**src/rtl/uart_phy_cfg.sv**
```systemverilog
// Runtime-configurable UART PHY: shared 16x baud tick, majority-vote RX with
// parity/framing/break detection, and a valid/ready TX for 5-8 data bits.
module uart_phy_cfg #(
    parameter int CLK_FREQ = 100_000_000,
    parameter int DIV_W    = 16
) (
    input  logic             clk_i,
    input  logic             rst_ni,
    input  logic [DIV_W-1:0] cfg_div_i,
    input  logic [1:0]       cfg_data_bits_i,
    input  logic [1:0]       cfg_parity_i,
    input  logic             cfg_stop2_i,
    input  logic             rx_i,
    output logic [7:0]       rx_data_o,
    output logic             rx_valid_o,
    output logic             rx_parity_err_o,
    output logic             rx_frame_err_o,
    output logic             rx_break_o,
    input  logic [7:0]       tx_data_i,
    input  logic             tx_valid_i,
    output logic             tx_ready_o,
    output logic             tx_o,
    output logic             tx_done_o
);

    if (CLK_FREQ < 1) begin : g_bad_clk_freq
        $error("uart_phy_cfg: CLK_FREQ must be positive");
    end

    // ---------------- baud generator ----------------
    logic [DIV_W-1:0] div_q;
    logic [DIV_W-1:0] baud_cnt;
    logic             div_chg;
    logic             tick;

    assign div_chg = (cfg_div_i != div_q);
    assign tick    = !div_chg && (baud_cnt == div_q);

    // NOTE: sequential state uses <= so every flop samples pre-edge values.
    always_ff @(posedge clk_i or negedge rst_ni) begin
        if (!rst_ni) begin
            div_q    <= '0;
            baud_cnt <= '0;
        end else if (div_chg) begin
            div_q    <= cfg_div_i;
            baud_cnt <= '0;
        end else if (tick) begin
            baud_cnt <= '0;
        end else begin
            baud_cnt <= baud_cnt + 1'b1;
        end
    end

    // ---------------- receiver ----------------
    typedef enum logic [2:0] {
        RX_IDLE, RX_START, RX_DATA, RX_PARITY, RX_STOP, RX_WAIT_HIGH
    } rx_state_e;

    rx_state_e  rx_state_q, rx_state_d;
    logic       rx_meta, rx_s, rx_prev;
    logic [3:0] rx_tcnt;
    logic [2:0] rx_bit;
    logic [1:0] rx_smp;
    logic [7:0] rx_shift;
    logic       rx_par_bit;
    logic [1:0] rx_nbits_q;
    logic [1:0] rx_par_q;
    logic       rx_fall, rx_mid, rx_end, rx_last, rx_par_en, rx_bit_val;

    assign rx_fall    = rx_prev && !rx_s;
    assign rx_mid     = tick && (rx_tcnt == 4'd9);
    assign rx_end     = tick && (rx_tcnt == 4'd15);
    assign rx_last    = (rx_bit == ({1'b0, rx_nbits_q} + 3'd4));
    assign rx_par_en  = ^rx_par_q;
    assign rx_bit_val = (rx_smp[0] & rx_smp[1]) | (rx_smp[0] & rx_s) | (rx_smp[1] & rx_s);

    always_ff @(posedge clk_i or negedge rst_ni) begin
        if (!rst_ni) rx_state_q <= RX_IDLE;
        else         rx_state_q <= rx_state_d;
    end

    // NOTE: next-state defaults to the current state first, so no latch is inferred.
    always_comb begin
        rx_state_d = rx_state_q;
        case (rx_state_q)
            RX_IDLE:      if (rx_fall) rx_state_d = RX_START;
            RX_START:     if (rx_mid && rx_bit_val) rx_state_d = RX_IDLE;
                          else if (rx_end)          rx_state_d = RX_DATA;
            RX_DATA:      if (rx_end && rx_last) rx_state_d = rx_par_en ? RX_PARITY : RX_STOP;
            RX_PARITY:    if (rx_end) rx_state_d = RX_STOP;
            RX_STOP:      if (rx_mid) rx_state_d = rx_bit_val ? RX_IDLE : RX_WAIT_HIGH;
            RX_WAIT_HIGH: if (rx_s) rx_state_d = RX_IDLE;
            default:      rx_state_d = RX_IDLE;
        endcase
    end

    // NOTE: every datapath flop is reset, including rx_data_o, so outputs are defined from reset.
    always_ff @(posedge clk_i or negedge rst_ni) begin
        if (!rst_ni) begin
            {rx_meta, rx_s, rx_prev} <= 3'b111;
            rx_tcnt         <= '0;
            rx_bit          <= '0;
            rx_smp          <= '0;
            rx_shift        <= '0;
            rx_par_bit      <= 1'b0;
            rx_nbits_q      <= '0;
            rx_par_q        <= '0;
            rx_data_o       <= '0;
            rx_valid_o      <= 1'b0;
            rx_parity_err_o <= 1'b0;
            rx_frame_err_o  <= 1'b0;
            rx_break_o      <= 1'b0;
        end else begin
            {rx_meta, rx_s, rx_prev} <= {rx_i, rx_meta, rx_s};
            rx_valid_o      <= 1'b0;
            rx_parity_err_o <= 1'b0;
            rx_frame_err_o  <= 1'b0;
            rx_break_o      <= 1'b0;
            rx_tcnt <= (rx_state_q == RX_IDLE) ? 4'd0 : rx_tcnt + {3'd0, tick};
            if (tick && rx_tcnt == 4'd7) rx_smp[0] <= rx_s;
            if (tick && rx_tcnt == 4'd8) rx_smp[1] <= rx_s;
            case (rx_state_q)
                RX_IDLE: if (rx_fall) begin
                    rx_bit     <= '0;
                    rx_shift   <= '0;
                    rx_par_bit <= 1'b0;
                    rx_nbits_q <= cfg_data_bits_i;
                    rx_par_q   <= cfg_parity_i;
                end
                RX_DATA: begin
                    if (rx_mid) rx_shift[rx_bit] <= rx_bit_val;
                    if (rx_end) rx_bit <= rx_bit + 3'd1;
                end
                RX_PARITY: if (rx_mid) rx_par_bit <= rx_bit_val;
                RX_STOP: if (rx_mid) begin
                    rx_valid_o      <= 1'b1;
                    rx_data_o       <= rx_shift;
                    rx_parity_err_o <= rx_par_en && (^rx_shift ^ rx_par_bit ^ rx_par_q[1]);
                    rx_frame_err_o  <= !rx_bit_val;
                    rx_break_o      <= !rx_bit_val && (rx_shift == 8'h00) && !rx_par_bit;
                end
                default: ;
            endcase
        end
    end

    // ---------------- transmitter ----------------
    typedef enum logic [2:0] {
        TX_IDLE, TX_START, TX_DATA, TX_PARITY, TX_STOP
    } tx_state_e;

    tx_state_e  tx_state_q, tx_state_d;
    logic [3:0] tx_tcnt;
    logic [2:0] tx_bit;
    logic [7:0] tx_shift;
    logic [7:0] tx_masked;
    logic [1:0] tx_nbits_q;
    logic       tx_par_en_q, tx_par_bit_q, tx_stop2_q, tx_stop_idx;
    logic       tx_end, tx_last;

    assign tx_ready_o = (tx_state_q == TX_IDLE);
    assign tx_end     = tick && (tx_tcnt == 4'd15);
    assign tx_last    = (tx_bit == ({1'b0, tx_nbits_q} + 3'd4));
    assign tx_masked  = tx_data_i & (8'hFF >> (2'd3 - cfg_data_bits_i));

    always_ff @(posedge clk_i or negedge rst_ni) begin
        if (!rst_ni) tx_state_q <= TX_IDLE;
        else         tx_state_q <= tx_state_d;
    end

    always_comb begin
        tx_state_d = tx_state_q;
        tx_done_o  = 1'b0;
        case (tx_state_q)
            TX_IDLE:   if (tx_valid_i) tx_state_d = TX_START;
            TX_START:  if (tx_end) tx_state_d = TX_DATA;
            TX_DATA:   if (tx_end && tx_last) tx_state_d = tx_par_en_q ? TX_PARITY : TX_STOP;
            TX_PARITY: if (tx_end) tx_state_d = TX_STOP;
            TX_STOP: if (tx_end && (tx_stop_idx || !tx_stop2_q)) begin
                tx_state_d = TX_IDLE;
                tx_done_o  = 1'b1;
            end
            default:   tx_state_d = TX_IDLE;
        endcase
    end

    // The line level for the next bit is registered on the tick that ends the current one.
    always_ff @(posedge clk_i or negedge rst_ni) begin
        if (!rst_ni) begin
            tx_o         <= 1'b1;
            tx_tcnt      <= '0;
            tx_bit       <= '0;
            tx_shift     <= '0;
            tx_nbits_q   <= '0;
            tx_par_en_q  <= 1'b0;
            tx_par_bit_q <= 1'b0;
            tx_stop2_q   <= 1'b0;
            tx_stop_idx  <= 1'b0;
        end else begin
            tx_tcnt <= (tx_state_q == TX_IDLE) ? 4'd0 : tx_tcnt + {3'd0, tick};
            case (tx_state_q)
                TX_IDLE: if (tx_valid_i) begin
                    tx_o         <= 1'b0;
                    tx_bit       <= '0;
                    tx_shift     <= tx_masked;
                    tx_nbits_q   <= cfg_data_bits_i;
                    tx_par_en_q  <= ^cfg_parity_i;
                    tx_par_bit_q <= ^tx_masked ^ cfg_parity_i[1];
                    tx_stop2_q   <= cfg_stop2_i;
                    tx_stop_idx  <= 1'b0;
                end
                TX_START: if (tx_end) tx_o <= tx_shift[0];
                TX_DATA: if (tx_end) begin
                    if (!tx_last) begin
                        tx_bit   <= tx_bit + 3'd1;
                        tx_shift <= tx_shift >> 1;
                        tx_o     <= tx_shift[1];
                    end else begin
                        tx_o <= tx_par_en_q ? tx_par_bit_q : 1'b1;
                    end
                end
                TX_PARITY: if (tx_end) tx_o <= 1'b1;
                TX_STOP:   if (tx_end) tx_stop_idx <= 1'b1;
                default: ;
            endcase
        end
    end

endmodule

```
**config.mk**
```make
export PLATFORM = asap7
export DESIGN_NAME = uart_phy_cfg
export DESIGN_NICKNAME = d
export VERILOG_FILES = /design/src/rtl/uart_phy_cfg.sv
export SDC_FILE = /design/constraint.sdc
export NUM_CORES = 1
export LEC_CHECK = 0
export BUFFER_PORTS_ARGS = -buffer_cell BUFx2_ASAP7_75t_R
export CORE_ASPECT_RATIO = 0.8
export CORE_MARGIN = 2
export CORE_UTILIZATION = 59
export CORNER = WC
export CTS_CLUSTER_SIZE = 14
export DETAILED_ROUTE_END_ITERATION = 6
export PLACE_DENSITY = 0.8
export SLEW_MARGIN = 10
export SYNTH_ARGS = -nofsm -noshare
export SYNTH_HDL_FRONTEND = slang
export SYNTH_SLANG_ARGS = --single-unit
```
**constraint.sdc**
```tcl
# times in ps, capacitances in fF
create_clock -name clk_i -period 1067 [get_ports clk_i]
set_clock_uncertainty 20 [all_clocks]
set_input_delay 106.7 -clock clk_i [delete_from_list [all_inputs] [get_ports clk_i]]
set_output_delay 106.7 -clock clk_i [all_outputs]
set_load 10 [all_outputs]
```
==> qor.json, run 1 <==
{
  "finalCoreUtilization_pct": 69.05,
  "final_layout_size_suffix_gt1_share_pct": 31.24,
  "p_leak_nw": 884.9,
  "r2r_setup_slack_ps": 328,
  "gr-total-overflow": 0,
  "cts_root_buffer": "BUFx4_ASAP7_75t_R",
  "maxSlewHeadroom_pct": 25.84,
  "first_global_vias": 4530,
  "cts_tree": "built",
  "placedInstanceArea_sq_um": 85.47,
  "maxUsedRoutingLayer": "M5",
  "m3_length_um": 653,
  "yosys_warnings": 1,
  "slew_violations": 0,
  "arrival_ps": 724,
  "avg_wl_per_cell_um": 1.812,
  "post-route-worst-setup-slack_ps": 216.3,
  "max_stage_delay_ps": 131,
  "m2Wirelength_um": 496,
  "totalWireLength_um": 1317,
  "critical-path-top-delay-family": "simple AND/OR/NAND/NOR gates",
  "vdd_ir_drop_max_mv": 0.6383,
  "clock_sinks": 97,
  "die_y_um": 14.32,
  "cp-start-kind": "register",
  "final_period_minus_worst_setup_slack_ps": 850.7,
  "critical_path_required_ps": 940,
  "crit_path_max_fanout": 9,
  "first_pass_iters": 4,
  "crit_chain": "XOR2x2 -> OR4x1 -> OR5x1 -> OR3x2 -> OR3x1 -> OR3x1 -> AOI21x1 -> BUFx2",
  "crit_path_top_delay_cell": "DFFASRHQNx1_ASAP7_75t_R",
  "grt_start_max_net_pins": 52,
  "p_total_mw": 0.1610,
  "die_w_um": 16.90,
  "port_buffers": 47,
  "unrepaired_setup_endpoints_after_global_routing": "false",
  "setup_viol": 0,
  "rows": 37,
  "cts_max_level": 3,
  "initial_utilization_pct": 61.40,
  "count_of_buffering_cells_on_the_critical_path_with_inverters_included": 1,
  "placement.setup.worst_slack_ps": 298.6,
  "outcome": "finished, final reports clean",
  "m4RoutedLength_um": 136,
  "power_density_nw_per_um2": 1824,
  "fin_area_sq_um": 88.28,
  "r2r_end": "rx_break_o$_DFF_PN0_",
  "timing.max_cap.violations": 0,
  "seq_area_frac_synth_pct": 46.84,
  "grt_first_pass_wirelength_um": 2136,
  "setup.worst_path.end_class": "output port",
  "synth.lib_cells_used.distinct": 39,
  "die-area_sq_um": 241.9,
  "path_clk_slew_ps": 42,
  "post_route_drc": 0,
  "finish.net_count": 681,
  "maxClockFrequency_mhz": 1175,
  "worstRegToRegCells": 8,
  "synth_area_sq_um": 78.50,
  "route.detailed.vias_per_inst": 6.864,
  "vias": 4990,
  "drt_first_iter_violations": 137,
  "critical_path.most_common_cell": "OR3x1_ASAP7_75t_R",
  "fin_setup_tns_ps": 0,
  "critPathKind": "register to output port",
  "global_router_s_overall_resource_usage_pct": 6.642,
  "clock_path_buffers": 2,
  "crit_end": "tx_done_o",
  "worstSkewPairLatency_ps": 97,
  "syn_to_final_growth_pct": 12.46,
  "ioPinCount": 48,
  "core_region_area_sq_um": 127.9,
  "critical_path_source": "baud_cnt[0]$_DFF_PN0_",
  "layout_worst_path_cycle_share_pct": 79.73,
  "hp-class": "input pin to register",
  "synthesis.area_per_instance_sq_um": 0.1533,
  "cts-buffers-inserted": 9,
  "detailed_place_hpwl_um": 989.6,
  "hold_path_startpoint": "rx_i",
  "ys_seq_elements": 97,
  "worst_pin_slew_ps": 237.3,
  "post_synthesis_instance_total": 512,
  "crit-reg2reg-launch": "div_q[6]$_DFFE_PN0P_",
  "antenna_cells_inserted": 0,
  "final_weighted_congestion_in_routability_driven_placement": 0.5675,
  "timing.critical_path.depth": 8,
  "fillCellCount": 640,
  "route.antenna.remaining_nets": 0,
  "finalHoldViolations": 0
}
==> kinds of logic after synthesis <==
logic type	synth area share [%]
buffers and inverters	5.795
AND/OR/NAND/NOR	20.93
other	0.05572
AO/OA/AOI/OAI	13.93
XOR/XNOR	12.28
adder cells (fa/ha/maj)	0.1672
flip-flops	46.84
==> cell usage in the layout, fill, tap and decap left out, types with 5 or more instances in the layout <==
master / n
BUFx4_ASAP7_75t_R: 10
NAND2x1_ASAP7_75t_R: 46
OA21x2_ASAP7_75t_R: 23
AO21x1_ASAP7_75t_R: 47
AND3x1_ASAP7_75t_R: 29
DFFASRHQNx1_ASAP7_75t_R: 97
OR4x1_ASAP7_75t_R: 13
OR3x1_ASAP7_75t_R: 23
OA211x2_ASAP7_75t_R: 5
XOR2x2_ASAP7_75t_R: 27
AOI21x1_ASAP7_75t_R: 11
INVx1_ASAP7_75t_R: 37
OAI21x1_ASAP7_75t_R: 11
XNOR2x2_ASAP7_75t_R: 32
BUFx2_ASAP7_75t_R: 65
TIEHIx1_ASAP7_75t_R: 97
AND4x1_ASAP7_75t_R: 6
AND2x2_ASAP7_75t_R: 14
NOR2x1_ASAP7_75t_R: 15
OR2x2_ASAP7_75t_R: 11
==> flip-flops by register name, indices dropped and copies added (netlist names), 3 cells and up <==
| name | count |
|---|---|
| rx_data_o | 8 |
| tx_state_q | 3 |
| tx_bit | 3 |
| rx_shift | 8 |
| rx_bit | 3 |
| rx_tcnt | 4 |
| rx_state_q | 3 |
| div_q | 16 |
| baud_cnt | 16 |
| tx_tcnt | 4 |
| tx_shift | 8 |
==> power breakdown <==
| part | switching (mW) | internal (mW) | leakage [nW] |
|---|---|---|---|
| clock network | 0.0272 | 0.0173 | 25.3 |
| registers | 0.00643 | 0.0694 | 215 |
| logic | 0.0195 | 0.0203 | 645 |
| total | 0.0531 | 0.107 | 885 |
==> metal layers <==
layer,global-route usage [%],vias to the layer above
M1,-,1886
M2,15.47,2768
M3,12.88,299
M4,2.445,37
M5,1.783,0
M6,0,0
M7,0,-
==> cells in the mapped netlist (all sizes together) <==
master	instances	share of area, %
AOI22	2	0.37
NAND3	1	0.20
AOI21	11	1.6
DFFASRHQN	97	47
OA211	5	0.74
NOR2	15	1.7
AND3	29	3.2
NAND2	47	5.3
OR5	6	0.95
OR4	15	2.0
NOR3	3	0.61
AOI221	2	0.52
OR2	12	1.4
INV	37	2.1
AO21	47	5.2
XOR2	28	5.7
AO22	1	0.17
AND5	1	0.37
AND4	6	0.78
OR3	24	2.7
OA21	23	3.0
AO221	1	0.19
AND2	15	1.7
MAJ	1	0.17
OAI21	11	1.6
AO32	3	0.45
TIEHI	1	0.056
XNOR2	32	6.5
BUF	36	3.7
==> worst min-delay path by stage <==
stage                                   end  slack [ps]  depth (start not counted)
after global placement       rx_s$_DFF_PN1_          51                          1
after detailed placement     rx_s$_DFF_PN1_          51                          1
after CTS                 rx_meta$_DFF_PN1_           6                          2
after global routing      rx_meta$_DFF_PN1_         0.2                          2
after floorplan           rx_meta$_DFF_PN1_          44                          0
final                     rx_meta$_DFF_PN1_          11                          2
==> cell type report <==
| cell class | instances | area, sq um | area share (%) |
|---|---|---|---|
| multi-input combinational | 341 | 37.14 | 42.06 |
| timing repair buffer | 65 | 4.782 | 5.417 |
| clock buffer | 12 | 1.239 | 1.404 |
| tap | 74 | 2.158 | 2.444 |
| inverter | 37 | 1.618 | 1.833 |
| tie | 97 | 4.243 | 4.806 |
| clock inverter | 4 | 0.3353 | 0.3799 |
| sequential | 97 | 36.77 | 41.65 |
==> stage by stage <==
stage	cells	hold WS, ps
3_5_place_dp	694	51.33
5_1_grt	727	0.1939
2_1_floorplan	608	43.86
3_3_place_gp	694	51.45
6_report	727	10.95
4_1_cts	727	6.158
==> what timing repair did <==
item	CTS	global route
endpoints found under the hold margin	17	0
setup buffers	0	0
hold buffers	17	0
resized for setup	0	0
No activity file was read; power rests on OpenSTA's default activity.
==> run 2: changes to the inputs <==
--- a/config.mk
+++ b/config.mk
@@ -5,6 +5,7 @@
 export SDC_FILE = /design/constraint.sdc
 export NUM_CORES = 1
 export LEC_CHECK = 0
+export ABC_AREA = 1
 export BUFFER_PORTS_ARGS = -buffer_cell BUFx2_ASAP7_75t_R
 export CORE_ASPECT_RATIO = 0.8
 export CORE_MARGIN = 2
==> constraint.sdc (replaced) <==
# times in ps, capacitances in fF
create_clock -name clk_i -period 866 [get_ports clk_i]
set_clock_uncertainty 20 [all_clocks]
set_input_delay 86.6 -clock clk_i [delete_from_list [all_inputs] [get_ports clk_i]]
set_output_delay 86.6 -clock clk_i [all_outputs]
set_load 10 [all_outputs]
==> run 2 against run 1 <==
Setup slack got worse by 65 ps. First-iteration DRC count fell by 17%. Area after synthesis rose by 6.5%. Utilization rose by 1.7 points. Non-clock buffer count rose by 22. Power rose by 110%. Largest cell class unchanged. Largest power group is now combinational cells.
==> qor.json, run 2 <==
{
  "worst_pin_slew": {"value": 236.7, "unit": "ps", "change": "-0.6272 ps"},
  "fin_setup_tns": {"value": 0, "unit": "ps", "change": "unchanged"},
  "post_synth_most_frequent_cells": "DFFASRHQNx1_ASAP7_75t_R, INVx1_ASAP7_75t_R, NOR2x1_ASAP7_75t_R",
  "synthArstFlopShare": {"value": 100.0, "unit": "%", "change": "unchanged"},
  "finalHoldViolations": {"value": 0, "change": "unchanged"},
  "grt_start_max_net_pins": {"value": 58, "change": "+12%"},
  "final_weighted_congestion_in_routability_driven_placement": {"value": 0.5459, "change": "-3.8%"},
  "post_cts_resized": {"value": 0, "change": "unchanged"},
  "fin_worst_hold_slack": {"value": 0.02837, "unit": "ps", "change": "-10.92 ps"},
  "crit_path_top_delay_cell": "DFFASRHQNx1_ASAP7_75t_R",
  "layout_common_cells": "DFFASRHQNx1_ASAP7_75t_R, TIEHIx1_ASAP7_75t_R, INVx1_ASAP7_75t_R, BUFx2_ASAP7_75t_R, NOR2x1_ASAP7_75t_R",
  "timing.max_cap.violations": {"value": 0, "change": "unchanged"},
  "outcome": "finished, final reports clean",
  "drt_first_iter_violations": {"value": 114, "change": "-17%"},
  "first_pass_iters": {"value": 4, "change": "unchanged"},
  "ioPinCount": {"value": 48, "change": "unchanged"},
  "route.detailed.vias_per_inst": {"value": 6.286, "change": "-8.4%"},
  "die_w": {"value": 17.31, "unit": "um", "change": "+2.4%"},
  "post_route_drc": {"value": 0, "change": "unchanged"},
  "synthesis.area_per_instance": {"value": 0.1402, "unit": "sq um", "change": "-8.5%"},
  "ys_dominant_reg_cell": "DFFASRHQNx1_ASAP7_75t_R",
  "setup_viol": {"value": 0, "change": "unchanged"},
  "power.net_switching": {"value": 0.1354, "unit": "mW", "change": "+150%"},
  "synth_top_cells_by_area": "DFFASRHQNx1_ASAP7_75t_R, NOR2x1_ASAP7_75t_R, XOR2x2_ASAP7_75t_R",
  "antenna_cells_inserted": {"value": 0, "change": "unchanged"},
  "final_cells": {"value": 839, "change": "+15%"},
  "crit_chain": "XOR2x2 -> NOR2x1 -> NAND2x1 -> NOR2x1 -> NAND2x2 -> NOR2x2 -> NAND2x2 -> NOR2x2 -> OA211x2 -> BUFx2",
  "worstRegToRegCells": {"value": 9, "change": "+1"},
  "detailed_place_hpwl": {"value": 1059, "unit": "um", "change": "+7.0%"},
  "critical_path_required": {"value": 759, "unit": "ps", "change": "-181 ps"},
  "unrepaired_setup_endpoints_after_global_routing": "false",
  "arrival": {"value": 608, "unit": "ps", "change": "-116 ps"},
  "placed_cells": {"value": 785, "change": "+13%"},
  "post_synthesis_instance_total": {"value": 596, "change": "+16%"},
  "die-area": {"value": 253.4, "unit": "sq um", "change": "+4.8%"},
  "most_frequent_cell_after_synthesis": "DFFASRHQNx1_ASAP7_75t_R",
  "cts_root_buffer": "BUFx4_ASAP7_75t_R",
  "synth_area": {"value": 83.57, "unit": "sq um", "change": "+6.5%"},
  "clock_sinks": {"value": 97, "change": "unchanged"},
  "synth.lib_cells_used.distinct": {"value": 33, "change": "-15%"},
  "final_layout_size_suffix_gt1_share": {"value": 25.03, "unit": "%", "change": "-6.2 points"},
  "power_density": {"value": 3525, "unit": "nW/um^2", "change": "+93%"},
  "maxSlewHeadroom": {"value": 26.04, "unit": "%", "change": "+0.20 points"},
  "first_global_vias": {"value": 4921, "change": "+8.6%"},
  "slew_violations": {"value": 0, "change": "unchanged"},
  "critPathKind": "register to output port",
  "power.sequential.fraction": {"value": 36.3, "unit": "%", "change": "-11 points"},
  "r2r_end": "tx_shift[2]$_DFFE_PN0P_",
  "cts_max_level": {"value": 3, "change": "unchanged"},
  "avg_wl_per_cell": {"value": 1.644, "unit": "um", "change": "-9.3%"},
  "totalWireLength": {"value": 1379, "unit": "um", "change": "+4.7%"},
  "fillCellCount": {"value": 728, "change": "+14%"},
  "p_leak": {"value": 889.4, "unit": "nW", "change": "+0.51%"},
  "initial_utilization": {"value": 61.57, "unit": "%", "change": "+0.17 points"},
  "largestRegisters": "baud_cnt x16, div_q x16",
  "final_period_minus_worst_setup_slack_ps": 714.3,
  "syn_to_final_growth_pct": 14.85,
  "vias": {"value": 5274, "change": "+5.7%"},
  "power.switching_fraction": {"value": 40.03, "unit": "%", "change": "+7.0 points"},
  "synth_area_leader_cell": "DFFASRHQNx1_ASAP7_75t_R",
  "maxClockFrequency_mhz": 1400,
  "ys_seq_elements": {"value": 97, "change": "unchanged"},
  "yosys_warnings": {"value": 1, "change": "unchanged"},
  "die_y": {"value": 14.65, "unit": "um", "change": "+2.3%"},
  "port_buffers": {"value": 47, "change": "unchanged"},
  "cts-buffers-inserted": {"value": 9, "change": "unchanged"},
  "fraction_of_synthesized_cell_area_taken_by_the_top_area_cell_type": {"value": 44.00, "unit": "%", "change": "-2.8 points"},
  "seq_area_frac_synth": {"value": 44.00, "unit": "%", "change": "-2.8 points"},
  "rows": {"value": 38, "change": "+2.7%"},
  "share_clk_of_total_power": {"value": 19.8, "unit": "%", "change": "-7.8 points"},
  "r2r_setup_slack": {"value": 232, "unit": "ps", "change": "-96 ps"},
  "combPwrFrac": {"value": 44.0, "unit": "%", "change": "+19 points"},
  "cell_internal_pwr": {"value": 0.2020, "unit": "mW", "change": "+89%"},
  "worstSkewPairLatency": {"value": 98, "unit": "ps", "change": "about the same"},
  "hp-class": "input pin to async pin",
  "gr-total-overflow": {"value": 0, "change": "unchanged"},
  "vdd_ir_drop_max": {"value": 1.423, "unit": "mV", "change": "+120%"},
  "clock_path_buffers": {"value": 2, "change": "unchanged"},
  "setup.worst_path.end_class": "output port",
  "finish.net_count": {"value": 791, "change": "+16%"},
  "route.antenna.remaining_nets": {"value": 0, "change": "unchanged"},
  "layout_worst_path_cycle_share_pct": 82.49,
  "global_router_s_overall_resource_usage": {"value": 6.851, "unit": "%", "change": "+0.21 points"},
  "core_region_area": {"value": 135.7, "unit": "sq um", "change": "+6.2%"},
  "crit-reg2reg-launch": "tx_state_q[1]$_DFFE_PN0P_",
  "cts_tree": "built",
  "cp-start-kind": "register",
  "grt_first_pass_wirelength": {"value": 2322, "unit": "um", "change": "+8.7%"},
  "crit_path_max_fanout": {"value": 5, "change": "-4"},
  "max_stage_delay": {"value": 123, "unit": "ps", "change": "-8 ps"},
  "path_clk_slew": {"value": 43, "unit": "ps", "change": "about the same"}
}
## run 2: changes by cell type after synthesis, moves of 11 or more
cell and change:
INVx1_ASAP7_75t_R +55, XNOR2x2_ASAP7_75t_R -11, NOR2x1_ASAP7_75t_R +70, AND3x1_ASAP7_75t_R +11, OR3x1_ASAP7_75t_R -17
## run 2: through the flow
stage	setup slack (ps)	instance area [sq um]	utilization, %	power (mW)
6_report	151.7	95.98	70.71	0.3383
5_1_grt	123.7	95.98	70.71	0.3519
4_1_cts	147.3	95.83	70.60	0.3393
3_5_place_dp	242.2	91.15	67.15	0.2715
3_3_place_gp	263.0	91.15	67.15	0.2687
2_1_floorplan	294.4	87.77	-	0.2556
## run 2: worst max path at each step
stage | to | from | slack (ps) | depth (start not counted)
2_1_floorplan | tx_done_o | baud_cnt[10]$_DFF_PN0_ | 294 | 10
3_3_place_gp | tx_shift[4]$_DFFE_PN0P_ | tx_state_q[1]$_DFFE_PN0P_ | 263 | 9
3_5_place_dp | tx_shift[4]$_DFFE_PN0P_ | tx_state_q[1]$_DFFE_PN0P_ | 242 | 9
4_1_cts | tx_done_o | baud_cnt[10]$_DFF_PN0_ | 147 | 10
5_1_grt | tx_done_o | baud_cnt[10]$_DFF_PN0_ | 124 | 10
6_report | tx_done_o | baud_cnt[10]$_DFF_PN0_ | 152 | 10
## run 2: cell families after synthesis
group                    synth area share [%]
flip-flops                              44.00
XOR/XNOR                                10.68
adder cells (fa/ha/maj)                0.1570
other                                 0.05234
buffers and inverters                   7.729
AND/OR/NAND/NOR                         24.11
AO/OA/AOI/OAI                           13.28
## run 2: power groups by stage
stage                     registers [mW]  logic, mW  clock network (mW)
final                              0.123      0.149              0.0668
after global routing               0.124      0.157              0.0709
after CTS                          0.123      0.149              0.0677
after detailed placement           0.125      0.146                   0
after global placement             0.125      0.144                   0
after floorplan                    0.121      0.135                   0
## run 2: cell type report
type	count	area (sq um)	area share (%)
Clock buffer	14	1.881	1.960
Timing Repair Buffer	87	6.371	6.638
Tap cell	76	2.216	2.309
Tie cell	97	4.243	4.420
Inverter	92	4.024	4.193
Sequential cell	97	36.77	38.31
Multi-Input combinational cell	374	40.30	41.99
Clock inverter	2	0.1750	0.1823
## run 2: repair_timing
action	in CTS	in global routing
hold buffers	36	2
setup buffers	0	0
hold endpoints to repair	19	3
## run 2: per-layer routing
metal | routed length, um | GRT usage [%] | vias to the layer above
M7 | 0 | 0 | -
M6 | 0 | 0 | 0
M5 | 41 | 1.737 | 0
M4 | 140 | 2.726 | 29
M3 | 650 | 13.02 | 277
M2 | 547 | 16.13 | 2895
M1 | - | - | 2073
## run 2: critical path, delay by kind of cell, from the launching register on
family	cells	cell delay [ps]
simple gates	7	206
flops	1	123
xor+xnor	1	64
compound gates	1	57
buf+inv	1	56
==> run 3: changes to the inputs <==
--- a/config.mk
+++ b/config.mk
@@ -5,7 +5,7 @@
 export SDC_FILE = /design/constraint.sdc
 export NUM_CORES = 1
 export LEC_CHECK = 0
-export ABC_AREA = 1
+export ABC_AREA = 0
 export BUFFER_PORTS_ARGS = -buffer_cell BUFx2_ASAP7_75t_R
 export CORE_ASPECT_RATIO = 0.8
 export CORE_MARGIN = 2
==> constraint.sdc (replaced) <==
# times in ps, capacitances in fF
create_clock -name clk_i -period 750 [get_ports clk_i]
set_clock_uncertainty 20 [all_clocks]
set_input_delay 75 -clock clk_i [delete_from_list [all_inputs] [get_ports clk_i]]
set_output_delay 75 -clock clk_i [all_outputs]
set_load 10 [all_outputs]
==> run 3 against run 2 <==
First-iteration DRC count increased by 42%. Worst hold slack improved by 6.2 ps. Sequential share of layout area up 1.7 points. Wire length rose by 1.5%. Non-clock buffer count up 24. Global-route usage grew 0.35 points. Die area shrank 4.6%. Critical path type unchanged.
==> qor.json, run 3 (same netlist as run 1, synthesis figures left out) <==
{
  "p_leak": {"value": 944.4, "unit": "nW", "change": "+6.2%"},
  "hp-class": "input pin to async pin",
  "layout_worst_path_cycle_share_pct": 97.64,
  "final_weighted_congestion_in_routability_driven_placement": {"value": 0.5608, "change": "+2.7%"},
  "first_global_vias": {"value": 4814, "change": "-2.2%"},
  "finalHoldViolations": {"value": 0, "change": "unchanged"},
  "critical_path_required": {"value": 655, "unit": "ps", "change": "-104 ps"},
  "mostFrequentLayoutCell": "BUFx2_ASAP7_75t_R",
  "cts_tree": "built",
  "gr-total-overflow": {"value": 0, "change": "unchanged"},
  "grt_start_max_net_pins": {"value": 52, "change": "-10%"},
  "final_cells": {"value": 773, "change": "-7.9%"},
  "max_stage_delay": {"value": 103, "unit": "ps", "change": "-20 ps"},
  "worstSkewPairLatency": {"value": 99, "unit": "ps", "change": "about the same"},
  "timing.max_cap.violations": {"value": 0, "change": "unchanged"},
  "core_region_area": {"value": 127.9, "unit": "sq um", "change": "-5.8%"},
  "fillCellCount": {"value": 605, "change": "-17%"},
  "critPathKind": "register to output port",
  "cp-start-kind": "register",
  "global_router_s_overall_resource_usage": {"value": 7.203, "unit": "%", "change": "+0.35 points"},
  "drt_first_iter_violations": {"value": 162, "change": "+42%"},
  "setup.worst_path.end_class": "output port",
  "power.switching_fraction": {"value": 32.46, "unit": "%", "change": "-7.6 points"},
  "die_y": {"value": 14.32, "unit": "um", "change": "-2.2%"},
  "initial_utilization": {"value": 61.40, "unit": "%", "change": "-0.17 points"},
  "fin_setup_tns": {"value": 0, "unit": "ps", "change": "unchanged"},
  "path_clk_slew": {"value": 44, "unit": "ps", "change": "about the same"},
  "power.net_switching": {"value": 0.07678, "unit": "mW", "change": "-43%"},
  "port_buffers": {"value": 47, "change": "unchanged"},
  "arrival": {"value": 637, "unit": "ps", "change": "+30 ps"},
  "setup_viol": {"value": 0, "change": "unchanged"},
  "grt_first_pass_wirelength": {"value": 2338, "unit": "um", "change": "+0.69%"},
  "cell_internal_pwr": {"value": 0.1588, "unit": "mW", "change": "-21%"},
  "ioPinCount": {"value": 48, "change": "unchanged"},
  "totalWireLength": {"value": 1399, "unit": "um", "change": "+1.5%"},
  "clock_path_buffers": {"value": 2, "change": "unchanged"},
  "share_clk_of_total_power": {"value": 28.8, "unit": "%", "change": "+9.0 points"},
  "cts_root_buffer": "BUFx4_ASAP7_75t_R",
  "antenna_cells_inserted": {"value": 0, "change": "unchanged"},
  "p_total": {"value": 0.2365, "unit": "mW", "change": "-30%"},
  "vdd_ir_drop_max": {"value": 0.9770, "unit": "mV", "change": "-31%"},
  "avg_wl_per_cell": {"value": 1.810, "unit": "um", "change": "+10%"},
  "critical_path.most_common_cell": "OR3x1_ASAP7_75t_R",
  "maxSlewHeadroom": {"value": 31.79, "unit": "%", "change": "+5.7 points"},
  "power.sequential.fraction": {"value": 45.8, "unit": "%", "change": "+9.5 points"},
  "die-area": {"value": 241.9, "unit": "sq um", "change": "-4.6%"},
  "layout_common_cells": "BUFx2_ASAP7_75t_R, DFFASRHQNx1_ASAP7_75t_R, TIEHIx1_ASAP7_75t_R, AO21x1_ASAP7_75t_R, NAND2x1_ASAP7_75t_R",
  "final_period_minus_worst_setup_slack_ps": 732.3,
  "worst_pin_slew": {"value": 218.3, "unit": "ps", "change": "-18.39 ps"},
  "rows": {"value": 37, "change": "-2.6%"},
  "crit_path_top_delay_cell": "DFFASRHQNx1_ASAP7_75t_R",
  "cts_max_level": {"value": 3, "change": "unchanged"},
  "vias": {"value": 5274, "change": "unchanged"},
  "clock_sinks": {"value": 97, "change": "unchanged"},
  "post_route_drc": {"value": 0, "change": "unchanged"},
  "maxClockFrequency_mhz": 1366,
  "crit_path_max_fanout": {"value": 3, "change": "-2"},
  "placed_cells": {"value": 699, "change": "-11%"},
  "die_w": {"value": 16.90, "unit": "um", "change": "-2.4%"},
  "crit_chain": "XNOR2x2 -> OR4x1 -> OR5x1 -> OR3x1 -> OR3x1 -> OR3x1 -> AOI21x1 -> BUFx6f",
  "finish.net_count": {"value": 727, "change": "-8.1%"},
  "final_layout_size_suffix_gt1_share": {"value": 35.77, "unit": "%", "change": "+11 points"},
  "detailed_place_hpwl": {"value": 1026, "unit": "um", "change": "-3.2%"},
  "combPwrFrac": {"value": 25.4, "unit": "%", "change": "-19 points"},
  "slew_violations": {"value": 0, "change": "unchanged"},
  "cts-buffers-inserted": {"value": 9, "change": "unchanged"},
  "power_density": {"value": 2575, "unit": "nW/um^2", "change": "-27%"},
  "largestRegisters": "baud_cnt x16, div_q x16",
  "first_pass_iters": {"value": 4, "change": "unchanged"},
  "route.detailed.vias_per_inst": {"value": 6.823, "change": "+8.5%"},
  "route.antenna.remaining_nets": {"value": 0, "change": "unchanged"},
  "outcome": "finished, final reports clean",
  "syn_to_final_growth_pct": 17.01
}
==> run 3: layout make-up <==
class	count	area, sq um	share of cell area [%]
clock buffer	13	1.473	1.603
clock inverter	3	0.2624	0.2857
inverter	37	1.618	1.762
multi-input combinational	341	37.14	40.43
sequential	97	36.77	40.03
tap	74	2.158	2.349
tie	97	4.243	4.619
timing repair buffer	111	8.194	8.921
==> run 3: power groups by stage <==
stage                     sequential, mW  combinational [mW]  clock [mW]
after floorplan                    0.109              0.0484           0
after global placement             0.111              0.0550           0
after detailed placement           0.111              0.0560           0
after CTS                          0.108              0.0592      0.0693
after global routing               0.109              0.0629      0.0731
final                              0.108              0.0600      0.0681
==> run 3: routing by layer <==
metal	global-route usage, %	vias to the layer above	routed length, um
M1	-	1978	-
M7	0	-	0
M4	2.771	36	154
M2	17.08	2939	524
M6	0	0	0
M3	13.96	321	690
M5	1.486	0	30
==> run 3: path summary, 6_finish.rpt <==
kind / cells past startpoint / start / slack (ps) / endpoint
hold / removal: 2 / rst_ni / 6 / tx_shift[2]$_DFFE_PN0P_
setup reg to reg: 9 / div_q[6]$_DFFE_PN0P_ / 45 / rx_bit[2]$_DFFE_PN0P_
max in group asynchronous: 3 / rst_ni / 509 / div_q[5]$_DFFE_PN0P_
min in group clk_i: 3 / cfg_div_i[13] / 6 / div_q[13]$_DFFE_PN0P_
setup / recovery: 8 / div_q[6]$_DFFE_PN0P_ / 18 / tx_done_o
hold reg to reg: 1 / rx_meta$_DFF_PN1_ / 45 / rx_s$_DFF_PN1_
==> run 3: critical path: cells and delay by family, from the launching register on <==
family | cells | cell delay, ps
flip-flops | 1 | 103
buffers and inverters | 1 | 40
XOR/XNOR | 1 | 63
AO/OA/AOI/OAI | 1 | 27
AND/OR/NAND/NOR | 5 | 303
==> run 3: stage by stage <==
stage	cell area (sq um)	setup slack [ps]	hold slack, ps	utilization, %
after global routing	91.85	-4.215	-0.01260	71.84
final	91.85	17.69	6.267	71.84
after global placement	85.82	73.34	50.91	67.12
after CTS	91.31	4.921	1.935	71.42
after detailed placement	85.82	61.10	51.71	67.12
after floorplan	82.70	70.95	12.16	-
==> run 3: what timing repair did <==
item	CTS	global route
resized for setup	2	1
setup buffers	11	1
pin swaps	2	3
setup endpoints to repair	1	1
hold endpoints to repair	69	6
hold buffers	40	6
